===== config.mk =====
export PLATFORM = ihp-sg13g2
export DESIGN_NAME = trace_addr_feeder
export DESIGN_NICKNAME = d
export VERILOG_FILES = /design/src/rtl/trace_addr_feeder.sv
export SDC_FILE = /design/constraint.sdc
export NUM_CORES = 1
export LEC_CHECK = 0
export ABC_AREA = 1
export CAP_MARGIN = 5
export CORE_MARGIN = 30
export CORE_UTILIZATION = 23
export CTS_CLUSTER_DIAMETER = 80
export DETAILED_ROUTE_END_ITERATION = 12
export DONT_BUFFER_PORTS = 1
export PLACE_DENSITY = 0.47
export SYNTH_ARGS = -nofsm -noshare
export SYNTH_HDL_FRONTEND = slang
export SYNTH_SLANG_ARGS = --single-unit
export TNS_END_PERCENT = 5

===== constraint.sdc =====
create_clock -name clk_41 -period 7.45 [get_ports clk_41]
set_input_delay 2.235 -clock clk_41 [delete_from_list [all_inputs] [get_ports clk_41]]
set_output_delay 2.235 -clock clk_41 [all_outputs]
set_load 0.01 [all_outputs]

===== src/rtl/trace_addr_feeder.sv =====
// Small synchronous FIFO with a flush input; the head is read combinationally from the read pointer.
// Latency: a write is visible at the head on the next cycle. Backpressure: full/empty flags; callers never push when full.
module fifo #(
  parameter int W     = 8,
  parameter int DEPTH = 4
) (
  input  logic         clk,
  input  logic         rst,
  input  logic         flush,
  input  logic         push_vld,
  input  logic [W-1:0] push_dat,
  input  logic         pop_rdy,
  output logic [W-1:0] head_dat,
  output logic         full,
  output logic         empty
);
  localparam int PW = $clog2(DEPTH);

  logic [W-1:0] mem [DEPTH];
  logic [PW:0]  wr_ptr;
  logic [PW:0]  rd_ptr;

  always_ff @(posedge clk) begin
    if (rst || flush) begin
      wr_ptr <= '0;
      rd_ptr <= '0;
    end else begin
      if (push_vld) wr_ptr <= wr_ptr + 1'b1;
      if (pop_rdy)  rd_ptr <= rd_ptr + 1'b1;
    end
  end

  always_ff @(posedge clk) begin
    if (push_vld) mem[wr_ptr[PW-1:0]] <= push_dat;
  end

  assign head_dat = mem[rd_ptr[PW-1:0]];
  assign empty    = (wr_ptr == rd_ptr);
  assign full     = (wr_ptr[PW] != rd_ptr[PW]) && (wr_ptr[PW-1:0] == rd_ptr[PW-1:0]);
endmodule

// Turns signed address deltas into absolute addresses for the sector cache and counts them per run.
// Latency: 1 cycle from delta accept to addr_valid_41 when the FIFO is empty; 1 address/cycle sustained.
// Backpressure: delta_ready_41 drops when the FIFO is full or LENGTH deltas were taken; adder_41 holds while not ready.
module trace_addr_feeder #(
  parameter int AW     = 31,
  parameter int DEPTH  = 4,
  parameter int LENGTH = 1500000
) (
  input  logic          clk_41,
  input  logic          rst_41,
  input  logic          start_41,
  input  logic [AW-1:0] delta_41,
  input  logic          delta_valid_41,
  output logic          delta_ready_41,
  output logic [AW-1:0] adder_41,
  output logic          addr_valid_41,
  input  logic          addr_ready_41,
  output logic [AW-1:0] issued_41,
  output logic          done_41
);
  typedef enum logic [1:0] {
    IDLE = 2'd0,
    RUN  = 2'd1,
    DONE = 2'd2
  } state_t;

  localparam logic [AW-1:0] LEN    = AW'(LENGTH);
  localparam logic [AW-1:0] LEN_M1 = AW'(LENGTH - 1);

  state_t        state;
  state_t        state_nxt;
  logic [AW-1:0] sum;
  logic [AW-1:0] new_sum;
  logic [AW-1:0] accepted;
  logic [AW-1:0] head_dat;
  logic          fifo_full;
  logic          fifo_empty;
  logic          push_vld;
  logic          pop_rdy;
  logic          last_pop;

  assign push_vld = delta_valid_41 && delta_ready_41;
  assign pop_rdy  = addr_valid_41 && addr_ready_41;
  assign last_pop = pop_rdy && (issued_41 == LEN_M1);
  // Delta and sum share one width, so plain addition is the sign-extended, wrapping sum.
  assign new_sum  = sum + delta_41;

  always_ff @(posedge clk_41) begin
    if (rst_41) state <= IDLE;
    else        state <= state_nxt;
  end

  always_comb begin
    state_nxt = state;
    unique case (state)
      IDLE:    if (start_41) state_nxt = RUN;
      RUN:     if (start_41) state_nxt = RUN;
               else if (last_pop) state_nxt = DONE;
      DONE:    if (start_41) state_nxt = RUN;
      default: state_nxt = IDLE;
    endcase
  end

  always_comb begin
    delta_ready_41 = 1'b0;
    addr_valid_41  = 1'b0;
    done_41        = 1'b0;
    adder_41       = '0;
    if (state == RUN) begin
      delta_ready_41 = !fifo_full && (accepted != LEN);
      addr_valid_41  = !fifo_empty;
      adder_41       = fifo_empty ? '0 : head_dat;
    end
    if (state == DONE) done_41 = 1'b1;
  end

  // A start pulse wins over any handshake in the same cycle: the run begins clean.
  always_ff @(posedge clk_41) begin
    if (rst_41 || start_41) begin
      sum       <= '0;
      accepted  <= '0;
      issued_41 <= '0;
    end else begin
      if (push_vld) begin
        sum      <= new_sum;
        accepted <= accepted + 1'b1;
      end
      if (pop_rdy) issued_41 <= issued_41 + 1'b1;
    end
  end

  fifo #(
    .W     (AW),
    .DEPTH (DEPTH)
  ) u_fifo (
    .clk      (clk_41),
    .rst      (rst_41),
    .flush    (start_41),
    .push_vld (push_vld),
    .push_dat (new_sum),
    .pop_rdy  (pop_rdy),
    .head_dat (head_dat),
    .full     (fifo_full),
    .empty    (fifo_empty)
  );
endmodule


Word-level counts from Yosys, hierarchy flattened

Memories as Yosys holds them, arrays and structs flattened. A register that Yosys moved wholly into a read port is not among the register bits.
Cells that the tools add are included.

Eq/ne operators: 9
Order comparisons: 0
Add/subtract/negate cells: 5
Reductions and logical operators: 11
Shift-type cells: 0
Mux-type cells: 13
$mul: 0
Divide/modulo/power cells: 0
Bitwise operators: 0

Operators with widths:

| kind                                            | number |
|---|---|
| adder 31 x 1 -> 31 bit, second input constant   | 2 |
| 2-to-1 mux 31 bit                               | 2 |
| adder 31 bit                                    | 1 |
| == test 31 x 21 -> 1 bit, second input constant | 1 |
| != test 31 x 21 -> 1 bit, second input constant | 1 |
| 2-to-1 mux 2 bit                                | 5 |
| adder 3 x 1 -> 3 bit, second input constant     | 2 |
| logical AND 1 bit                               | 5 |
| 2-to-1 mux 1 bit                                | 5 |
| case mux 2 bit (2 select lines)                 | 1 |
| == test 3 bit                                   | 1 |
| != test 3 bit, second input constant            | 1 |
| == test 2 x 1 -> 1 bit, second input constant   | 1 |
| == test 2 bit                                   | 1 |
| == test 2 bit, second input constant            | 1 |
| zero test 1 bit                                 | 2 |
| zero test 2 bit                                 | 1 |
| != test 2 x 1 -> 1 bit, second input constant   | 1 |
| AND reduction 2 bit                             | 1 |
| OR reduction 2 bit                              | 1 |
| logical OR 1 bit                                | 1 |
| != test 1 bit                                   | 1 |

Output and inout bits: 65
Register bits after elaboration: 101
Memories kept: 1
Bits in writable memories: 124
Bits in latches: 0
Memory bits (read-only): 0

Memory list:

| name       | words | bits a word | read ports | clocked after Yosys merged registers in | write ports | line | source |
|---|---|---|---|---|---|---|---|
| u_fifo.mem | 4     | 31          | 1          | 1                                       | 1           | 19   | `logic [W-1:0] mem [DEPTH];` |

Depth between registers and ports, before layout

Gate-level depths: netlist of run 1.

Depth in word-level cells: 8
Depth in mapped cells: 34
Depth with buffers taken out: 34

Hierarchy

A second synthesis of run 1 with hierarchy kept.

Cells, all modules: 1531
Area, all modules: 22268.1 µm²

By module, submodules not included:

| module            | area an instance (µm²) | instances | cells each |
|---|---|---|---|
| fifo              | 11528.7                | 1         | 719 |
| trace_addr_feeder | 10739.4                | 1         | 812 |

Worst setup path before layout of run 1

No wires, ideal clock.

Path type: input -> register
Start: input port addr_ready_41
End: register issued_41[28]
Slack: 3075 ps
Path buffers: 0
Stages: 26
Arrival time: 4249 ps
Data required time: 7324 ps
Path through: nor2b_2 -> inv_4 -> nor2b_2 -> nand2_2 -> nor2b_2 -> nand2_2 -> nor2_2 -> nand2_2 -> nor2_2 -> nand2_2 -> nor2b_2 -> nand2_2 -> nor3_2 -> nand2_2 -> nor2_2 -> nand2_2 -> nor4_2 -> nand2_2 -> nor4_2 -> and3_2 -> nand2_2 -> nor2_2 -> nand2_2 -> nor2_2 -> nor2_1 -> nor3_2

RTL lines:

| element              | line | source |
|---|---|---|
| start, declared      | 58   | `input logic addr_ready_41,` |
| end signal, assigned | 129  | `if (pop_rdy) issued_41 <= issued_41 + 1'b1;` |
| end, declared        | 59   | `output logic [AW-1:0] issued_41,` |

Worst setup path after layout of run 1

Start: input port delta_41[0]
End: memory u_fifo.mem[1][30] (netlist bit)

Longest elaborated chain between the ends: 1

RTL lines:

| element         | line | source |
|---|---|---|
| start, declared | 53   | `input logic [AW-1:0] delta_41,` |
| adder 31 bit    | 87   | `assign new_sum = sum + delta_41;` |
| end, declared   | 19   |  |

Every way passes these cells.

==> flow_summary.json, run 1 <==
{
  "status": "completed",
  "path_class": "primary input to flop",
  "r2r_slack_ns": 4.25,
  "hold_buffers": 0,
  "worst_pin_slew_ns": 0.477,
  "cts_resized": 0,
  "synth.top_cell.area_share_pct": 52.7,
  "port_buffers": 0,
  "metal4WireLength_um": 308,
  "multi_input_area_sq_um": 8650,
  "drc": 0,
  "drt_iter0_drc": 315,
  "stdcell_count": 1720,
  "clkTransAtPathRegs_ns": 0.02,
  "drt-metal2-wl_mm": 21.5,
  "die_area_sq_um": 132000,
  "postCtsSetupBuffers": 0,
  "drv_fanout": 0,
  "vdd_drop_max_v": 0.00232,
  "slew_viol_final": 0,
  "crit_top_cell": "nand2_1",
  "worst_path_largest_cell_delay_ns": 0.23,
  "fin_area_sq_um": 24900,
  "finalPower_mw": 3.25,
  "clkPwrFrac_pct": 39.7,
  "antenna_left": 0,
  "grt_setup_unrepaired": "false",
  "synth.largest_area_cell": "dfrbpq_1",
  "first_pass_iters": 4,
  "final-setup-viol-count": 0,
  "fin_setup_tns_ns": 0,
  "seqPwrFrac_pct": 55.0,
  "layout_commonest_cell": "a21oi_1",
  "yosysUniqueCellTypes": 30,
  "seq_area_sq_um": 11100,
  "grt_max_degree": 9,
  "cts_tree": "built",
  "seq_area_frac_synth_pct": 52.7,
  "crit_buf_inv": 0,
  "startpoint_type": "primary input",
  "hold_viol_final": 0,
  "antenna_found_initial": 0,
  "crit_required_ns": 7.59,
  "core_area_sq_um": 91400,
  "min_period_ns": 4.68,
  "wl_metal3_mm": 22.7,
  "reg2reg_from": "state[0]",
  "fin_util_pct": 27.3,
  "synth.area.top_cells": "dfrbpq_1 53%, a21oi_1 10%, nor2_1 7.4%",
  "routedWlPerCell_um": 25.9,
  "cp_slowest_cell": "o21ai_1",
  "cts-root-buf": "buf_16",
  "ctsHtreeMaxLevel": 3,
  "hpwl_mm": 34.9,
  "skew_ns": 0.0119,
  "min_from": "u_fifo.rd_ptr[2]",
  "vias": 9355,
  "cts_buffers": 41,
  "clock_sinks": 227,
  "power_leakage_nw": 4250,
  "grt_usage_pct": 4.45,
  "r2r_end": "issued_41[28]",
  "synth.avg_cell_area_sq_um": 14.8,
  "nets": 1750,
  "grt_pass1_wl_mm": 67.7,
  "p_sw_share_pct": 16.7,
  "crit_family": "simple AND/OR/NAND/NOR gates",
  "fill_cells": 6279,
  "clk_path_buf_depth": 3,
  "fp.dieW_um": 363,
  "top_layer": "Metal5",
  "slew_headroom_pct": 81.0,
  "endpoint_kind": "flop",
  "power.density_nw_per_um2": 130,
  "hold_depth": 1,
  "maxCapViolations": 0,
  "hold_end": "u_fifo.rd_ptr[2]",
  "vias_per_cell": 5.44,
  "first_global_vias": 9707,
  "fmax_ghz": 0.214,
  "min_path_type": "flop to flop",
  "taps": 0,
  "start_util_pct": 23.1,
  "switching_power_mw": 0.542,
  "finalCritPeriodShare_pct": 62.8,
  "grt.overflow.total": 0,
  "ios": 101,
  "area_growth_pct": 18.1,
  "dpl_cell_area_sq_um": 22900,
  "clk_latency_ns": 0.27,
  "internal_power_mw": 2.70,
  "ys_seq_elements": 227,
  "yosysWarnings": 1,
  "place_congestion": 0.517,
  "antenna_cells": 0,
  "routed_wl_mm": 44.6,
  "arrival_ns": 4.81,
  "die_y_um": 363,
  "dp_cells": 1671,
  "combPwrFrac_pct": 5.2,
  "most-common-layout-cells": "236 x a21oi_1, 227 x dfrbpq_1, 227 x tiehi",
  "syn_inst": 1425,
  "crit_fanout": 5,
  "drive_gt1_share_pct": 4.30,
  "r2r_cells": 22,
  "syn_area_sq_um": 21100,
  "row_count": 80
}
[registers in the layout, summed over array words and instances, names as in the netlist, named ones only]
| signal | count |
|---|---|
| accepted | 31 |
| issued_41 | 31 |
| state | 2 |
| sum | 31 |
| u_fifo.mem | 124 |
| u_fifo.rd_ptr | 3 |
| u_fifo.wr_ptr | 3 |
[power groups by stage]
stage	Combinational, mW	Clock (mW)	Sequential, mW
floorplan	0.135	0	1.79
finish	0.170	1.29	1.79
global route	0.196	1.36	1.79
detailed placement	0.170	0	1.80
global placement	0.169	0	1.80
CTS	0.172	1.31	1.79
[kinds of logic (layout without fill, tap and decap cells)]
logic type / Yosys count / count (layout) / share of synthesized area [%]
buf+inv: 218 / 287 / 6.29
xor+xnor: 38 / 38 / 2.61
simple gates: 613 / 613 / 24.0
compound gates: 322 / 322 / 13.8
other cells: 1 / 227 / 0.0344
mux: 6 / 6 / 0.516
flops: 227 / 227 / 52.7
[metal layers]
metal   vias up  global-route usage [%]
Metal1     5179                       -
Metal2     4119                    9.35
Metal3       55                    8.48
Metal4        2                       0
Metal5        -                       0
[synth_stat cells]
cell and number:
a21oi_1 236, and2_1 2, and3_1 3, and3_2 1, and4_1 1, buf_1 68
buf_2 1, buf_4 1, dfrbpq_1 227, inv_1 147, inv_4 1, mux2_1 6
nand2_1 148, nand2_2 10, nand2b_1 54, nand3_1 43, nand4_1 12, nor2_1 215
nor2_2 6, nor2b_1 11, nor2b_2 4, nor3_1 66, nor3_2 2, nor4_1 13
nor4_2 3, o21ai_1 86, or2_1 19, tiehi 1, xnor2_1 14, xor2_1 24
[worst max path at each step]
| stage | from | end | slack (ns) | depth (start not counted) |
|---|---|---|---|---|
| after CTS | delta_41[0] | u_fifo.mem[2][29] | 2.69 | 32 |
| after global placement | delta_41[0] | sum[30] | 2.36 | 34 |
| after floorplan | addr_ready_41 | issued_41[28] | 3.07 | 26 |
| final | delta_41[0] | u_fifo.mem[1][30] | 2.77 | 34 |
| after detailed placement | delta_41[0] | u_fifo.mem[2][29] | 2.38 | 32 |
| after global routing | delta_41[0] | u_fifo.mem[0][30] | 2.31 | 34 |
[cell type report]
cell class / instances / area share, %
clock buffers: 45 / 8.10
clock inverters: 4 / 0.131
inverters: 148 / 3.25
multi-input cells: 979 / 34.7
flip-flops and latches: 227 / 44.6
tie cells: 227 / 6.61
repair buffers: 90 / 2.62
[stage by stage]
step	setup WS, ns	hold WS (ns)
after floorplan	3.07	0.272
after global placement	2.36	0.285
after detailed placement	2.38	0.291
after CTS	2.69	0.299
after global routing	2.31	0.308
final	2.77	0.294
[worst register-to-register path, delay by kind of cell (launching register included)]
kind                   cells  stage delay (ns)
DFF                        1             0.19
and+or+nand+nor           20             2.76
buffers and inverters      2             0.13
Power figures use the tool's default switching activity.
==> run 2: changes to the inputs <==
clock period = 4.5 ns   (was 7.45 ns; I/O delays follow)
==> flow_summary.json, run 2 (synthesis results as in run 1) <==
{
  "first_pass_iters": 4,
  "clkTransAtPathRegs_ns": 0.02,
  "final-setup-viol-count": 0,
  "vdd_drop_max_v": 0.00256,
  "maxCapViolations": 0,
  "fin_setup_tns_ns": 0,
  "drc": 0,
  "fmax_ghz": 0.261,
  "postCtsSetupBuffers": 0,
  "antenna_found_initial": 0,
  "grt_setup_unrepaired": "false",
  "antenna_left": 0,
  "fp.dieW_um": 363,
  "crit_top_cell": "nand2_1",
  "hold_buffers": 0,
  "crit_required_ns": 4.64,
  "hpwl_mm": 35.1,
  "taps": 0,
  "drt_iter0_drc": 341,
  "largest_register_ffs": 124,
  "hold_viol_final": 0,
  "finalCritPeriodShare_pct": 85.2,
  "crit_fanout": 5,
  "clk_path_buf_depth": 3,
  "layout_commonest_cell": "a21oi_1",
  "grt_pass1_wl_mm": 68.4,
  "cts_buffers": 41,
  "endpoint_kind": "flop",
  "clk_latency_ns": 0.27,
  "grt_max_degree": 9,
  "power.density_nw_per_um2": 215,
  "min_period_ns": 3.83,
  "crit_family": "simple AND/OR/NAND/NOR gates",
  "crit_buf_inv": 0,
  "worst_path_largest_cell_delay_ns": 0.23,
  "cts-root-buf": "buf_16",
  "start_util_pct": 23.1,
  "port_buffers": 0,
  "die_area_sq_um": 132000,
  "place_congestion": 0.516,
  "worst_pin_slew_ns": 0.721,
  "antenna_cells": 0,
  "cp_slowest_cell": "o21ai_1",
  "row_count": 80,
  "first_global_vias": 9924,
  "routedWlPerCell_um": 26.0,
  "arrival_ns": 3.97,
  "grt_usage_pct": 4.50,
  "drv_fanout": 0,
  "status": "completed",
  "skew_ns": 0.00828,
  "min_path_type": "flop to flop",
  "whs_ns": 0.296,
  "slew_viol_final": 0,
  "power_leakage_nw": 4250,
  "vias_per_cell": 5.51,
  "r2r_slack_ns": 1.25,
  "path_class": "primary input to flop",
  "grt.overflow.total": 0,
  "ctsHtreeMaxLevel": 3,
  "routed_wl_mm": 44.8,
  "vias": 9476,
  "core_area_sq_um": 91400,
  "cts_tree": "built",
  "clock_sinks": 227,
  "nets": 1750,
  "ios": 101,
  "area_growth_pct": 18.1,
  "die_y_um": 363,
  "drive_gt1_share_pct": 4.54,
  "most-common-layout-cells": "236 x a21oi_1, 227 x dfrbpq_1, 227 x tiehi",
  "startpoint_type": "primary input",
  "finalPower_mw": 5.35,
  "cts_resized": 0,
  "slew_headroom_pct": 71.2
}
## run 2: area by class of cell
| cell class | count | area, sq um |
|---|---|---|
| clock buffer | 45 | 2000 |
| clock inverter | 3 | 32.7 |
| fill | 6265 | 66500 |
| inverter | 148 | 811 |
| multi-input combinational | 979 | 8650 |
| sequential | 227 | 11100 |
| tie | 227 | 1650 |
| timing repair buffer | 90 | 659 |
## run 2: layer usage
metal	vias up	GRT usage (%)	wire length [um]
Metal3	48	8.45	22700
Metal2	4250	9.61	21900
Metal4	0	0	183
Metal1	5178	-	-
Metal5	-	0	0
## run 2: per-stage QoR
stage	cell area (sq um)	setup WS [ns]	instances	util, %
floorplan	22700	1.01	1651	-
global placement	22900	0.296	1671	25.0
detailed placement	22900	0.293	1671	25.0
CTS	24900	0.601	1719	27.2
global route	24900	0.231	1719	27.2
finish	24900	0.666	1719	27.2
## run 2: report_power, final
group          internal (mW)  switching, mW
clock                   1.43          0.680
sequential              2.91         0.0436
combinational          0.117          0.166
total                   4.46          0.889
## run 2: worst reg2reg max path: stages, from the launching register on
cell and delay (ns):
dfrbpq_1 0.21, xnor2_1 0.13, nand3_1 0.06, nand2_1 0.24, nor2b_2 0.21, inv_4 0.06
nor2b_2 0.08, nand2_2 0.07, nor2b_2 0.09, nand2_2 0.07, nor2_2 0.09, nand2_2 0.07
nor2_2 0.09, nand2_2 0.08, nor3_1 0.18, nand4_1 0.17, nor4_1 0.30, nand4_1 0.23
nor4_2 0.20, and3_1 0.19, and3_1 0.15, and3_1 0.13, nor3_2 0.04
## run 2: final timing paths
kind                                       start          endpoint  depth (start not counted)
worst max-delay path                 delta_41[0]           sum[30]                         34
worst min-delay path            u_fifo.mem[1][7]  u_fifo.mem[1][7]                          2
worst max register to register  u_fifo.wr_ptr[0]     issued_41[28]                         22
worst min register to register  u_fifo.mem[1][7]  u_fifo.mem[1][7]                          2
==> run 3: changes to the inputs <==
PLACE_DENSITY = 0.38   (was 0.47)
==> flow_summary.json, run 3 (synthesis results as in run 1) <==
{
  "min_period_ns": 3.84,
  "fill_cells": 6275,
  "min_path_type": "flop to flop",
  "fin_setup_tns_ns": 0,
  "antenna_cells": 0,
  "power_leakage_nw": 4250,
  "dpl_cell_area_sq_um": 22900,
  "fin_util_pct": 27.2,
  "crit_top_cell": "nand2_1",
  "crit_fanout": 5,
  "place_congestion": 0.505,
  "row_count": 80,
  "path_class": "primary input to flop",
  "vias": 9373,
  "clk_path_buf_depth": 3,
  "hpwl_mm": 36.2,
  "first_global_vias": 9773,
  "routedWlPerCell_um": 26.4,
  "arrival_ns": 3.98,
  "hold_buffers": 0,
  "routed_wl_mm": 45.7,
  "largest_register_ffs": 124,
  "drv_fanout": 0,
  "vdd_drop_max_v": 0.00201,
  "clkTransAtPathRegs_ns": 0.02,
  "fin_area_sq_um": 24900,
  "maxCapViolations": 0,
  "drive_gt1_share_pct": 4.52,
  "multi_input_area_sq_um": 8650,
  "die_area_sq_um": 132000,
  "power.density_nw_per_um2": 213,
  "postCtsSetupBuffers": 0,
  "finalPower_mw": 5.31,
  "startpoint_type": "primary input",
  "core_area_sq_um": 91400,
  "cp_slowest_cell": "nand3_1",
  "ios": 101,
  "whs_ns": 0.296,
  "grt.overflow.total": 0,
  "cts-root-buf": "buf_16",
  "dp_cells": 1675,
  "drc": 0,
  "grt_max_degree": 9,
  "p_sw_share_pct": 16.8,
  "slew_viol_final": 0,
  "grt_setup_unrepaired": "false",
  "status": "completed",
  "combPwrFrac_pct": 5.3,
  "r2r_slack_ns": 1.43,
  "drt_iter0_drc": 276,
  "clkPwrFrac_pct": 39.0,
  "fmax_ghz": 0.260,
  "slew_headroom_pct": 79.6,
  "seq_area_sq_um": 11100,
  "start_util_pct": 23.1,
  "first_pass_iters": 4,
  "area_growth_pct": 18.0,
  "skew_ns": 0.00714,
  "cts_buffers": 40,
  "clk_latency_ns": 0.27,
  "stdcell_count": 1727,
  "pre_cts_slack_ns": 0.257,
  "layout_commonest_cell": "a21oi_1",
  "antenna_left": 0,
  "die_y_um": 363,
  "worst_path_largest_cell_delay_ns": 0.17,
  "port_buffers": 0,
  "crit_required_ns": 4.63,
  "antenna_found_initial": 0,
  "finalCritPeriodShare_pct": 85.4,
  "seqPwrFrac_pct": 55.7,
  "fp.dieW_um": 363,
  "nets": 1753,
  "endpoint_kind": "flop",
  "most-common-layout-cells": "236 x a21oi_1, 227 x dfrbpq_1, 227 x tiehi",
  "vias_per_cell": 5.43,
  "worst_pin_slew_ns": 0.512,
  "clock_sinks": 227,
  "cts_tree": "built",
  "final-setup-viol-count": 0,
  "internal_power_mw": 4.41,
  "worst_slack_ns": 0.657,
  "switching_power_mw": 0.895,
  "cts_resized": 0,
  "grt_usage_pct": 4.55,
  "taps": 0,
  "grt_pass1_wl_mm": 69.0,
  "hold_viol_final": 0,
  "ctsHtreeMaxLevel": 3
}
-- run 3: cell types whose count changed in the layout (fill, tap and decap cells not counted) --
| cell | previous run | this run |
|---|---|---|
| buf_16 | 43 | 42 |
| buf_1 | 87 | 90 |
| buf_2 | 3 | 4 |
| inv_2 | 0 | 4 |
| inv_4 | 4 | 1 |
| inv_1 | 147 | 152 |
| buf_8 | 2 | 1 |
-- run 3: power groups by stage --
stage | Combinational, mW | Sequential [mW] | Clock, mW
after floorplan | 0.224 | 2.96 | 0
after global placement | 0.283 | 2.98 | 0
after detailed placement | 0.284 | 2.98 | 0
after CTS | 0.286 | 2.96 | 2.12
after global routing | 0.329 | 2.97 | 2.20
final | 0.283 | 2.96 | 2.07
-- run 3: final cells by class --
type | count | share of cell area (%)
Clock inverter | 9 | 0.226
Sequential cell | 227 | 44.7
Inverter | 148 | 3.26
Timing Repair Buffer | 94 | 2.77
Tie cell | 227 | 6.62
Clock buffer | 43 | 7.75
Multi-Input combinational cell | 979 | 34.7
-- run 3: final timing paths --
path | cells after the start | to | startpoint
worst min register to register | 1 | u_fifo.rd_ptr[2] | u_fifo.rd_ptr[2]
worst max-delay path | 35 | u_fifo.mem[3][30] | delta_41[0]
worst min-delay path | 1 | u_fifo.rd_ptr[2] | u_fifo.rd_ptr[2]
worst max register to register | 30 | accepted[30] | u_fifo.wr_ptr[0]
-- run 3: metal layers --
layer / routed length (um) / vias to the layer above / part of all wire [%] / GRT usage, %
Metal4: 92 / 0 / 0.20 / 0
Metal1: - / 5206 / - / -
Metal5: 0 / - / 0 / 0
Metal3: 23000 / 24 / 50 / 8.49
Metal2: 22600 / 4143 / 50 / 9.80
-- run 3: critical path: cells and delay by family --
| family | cells | cell delay (ns) |
|---|---|---|
| AO/OA/AOI/OAI | 2 | 0.20 |
| buffers and inverters | 1 | 0.14 |
| AND/OR/NAND/NOR | 32 | 2.29 |
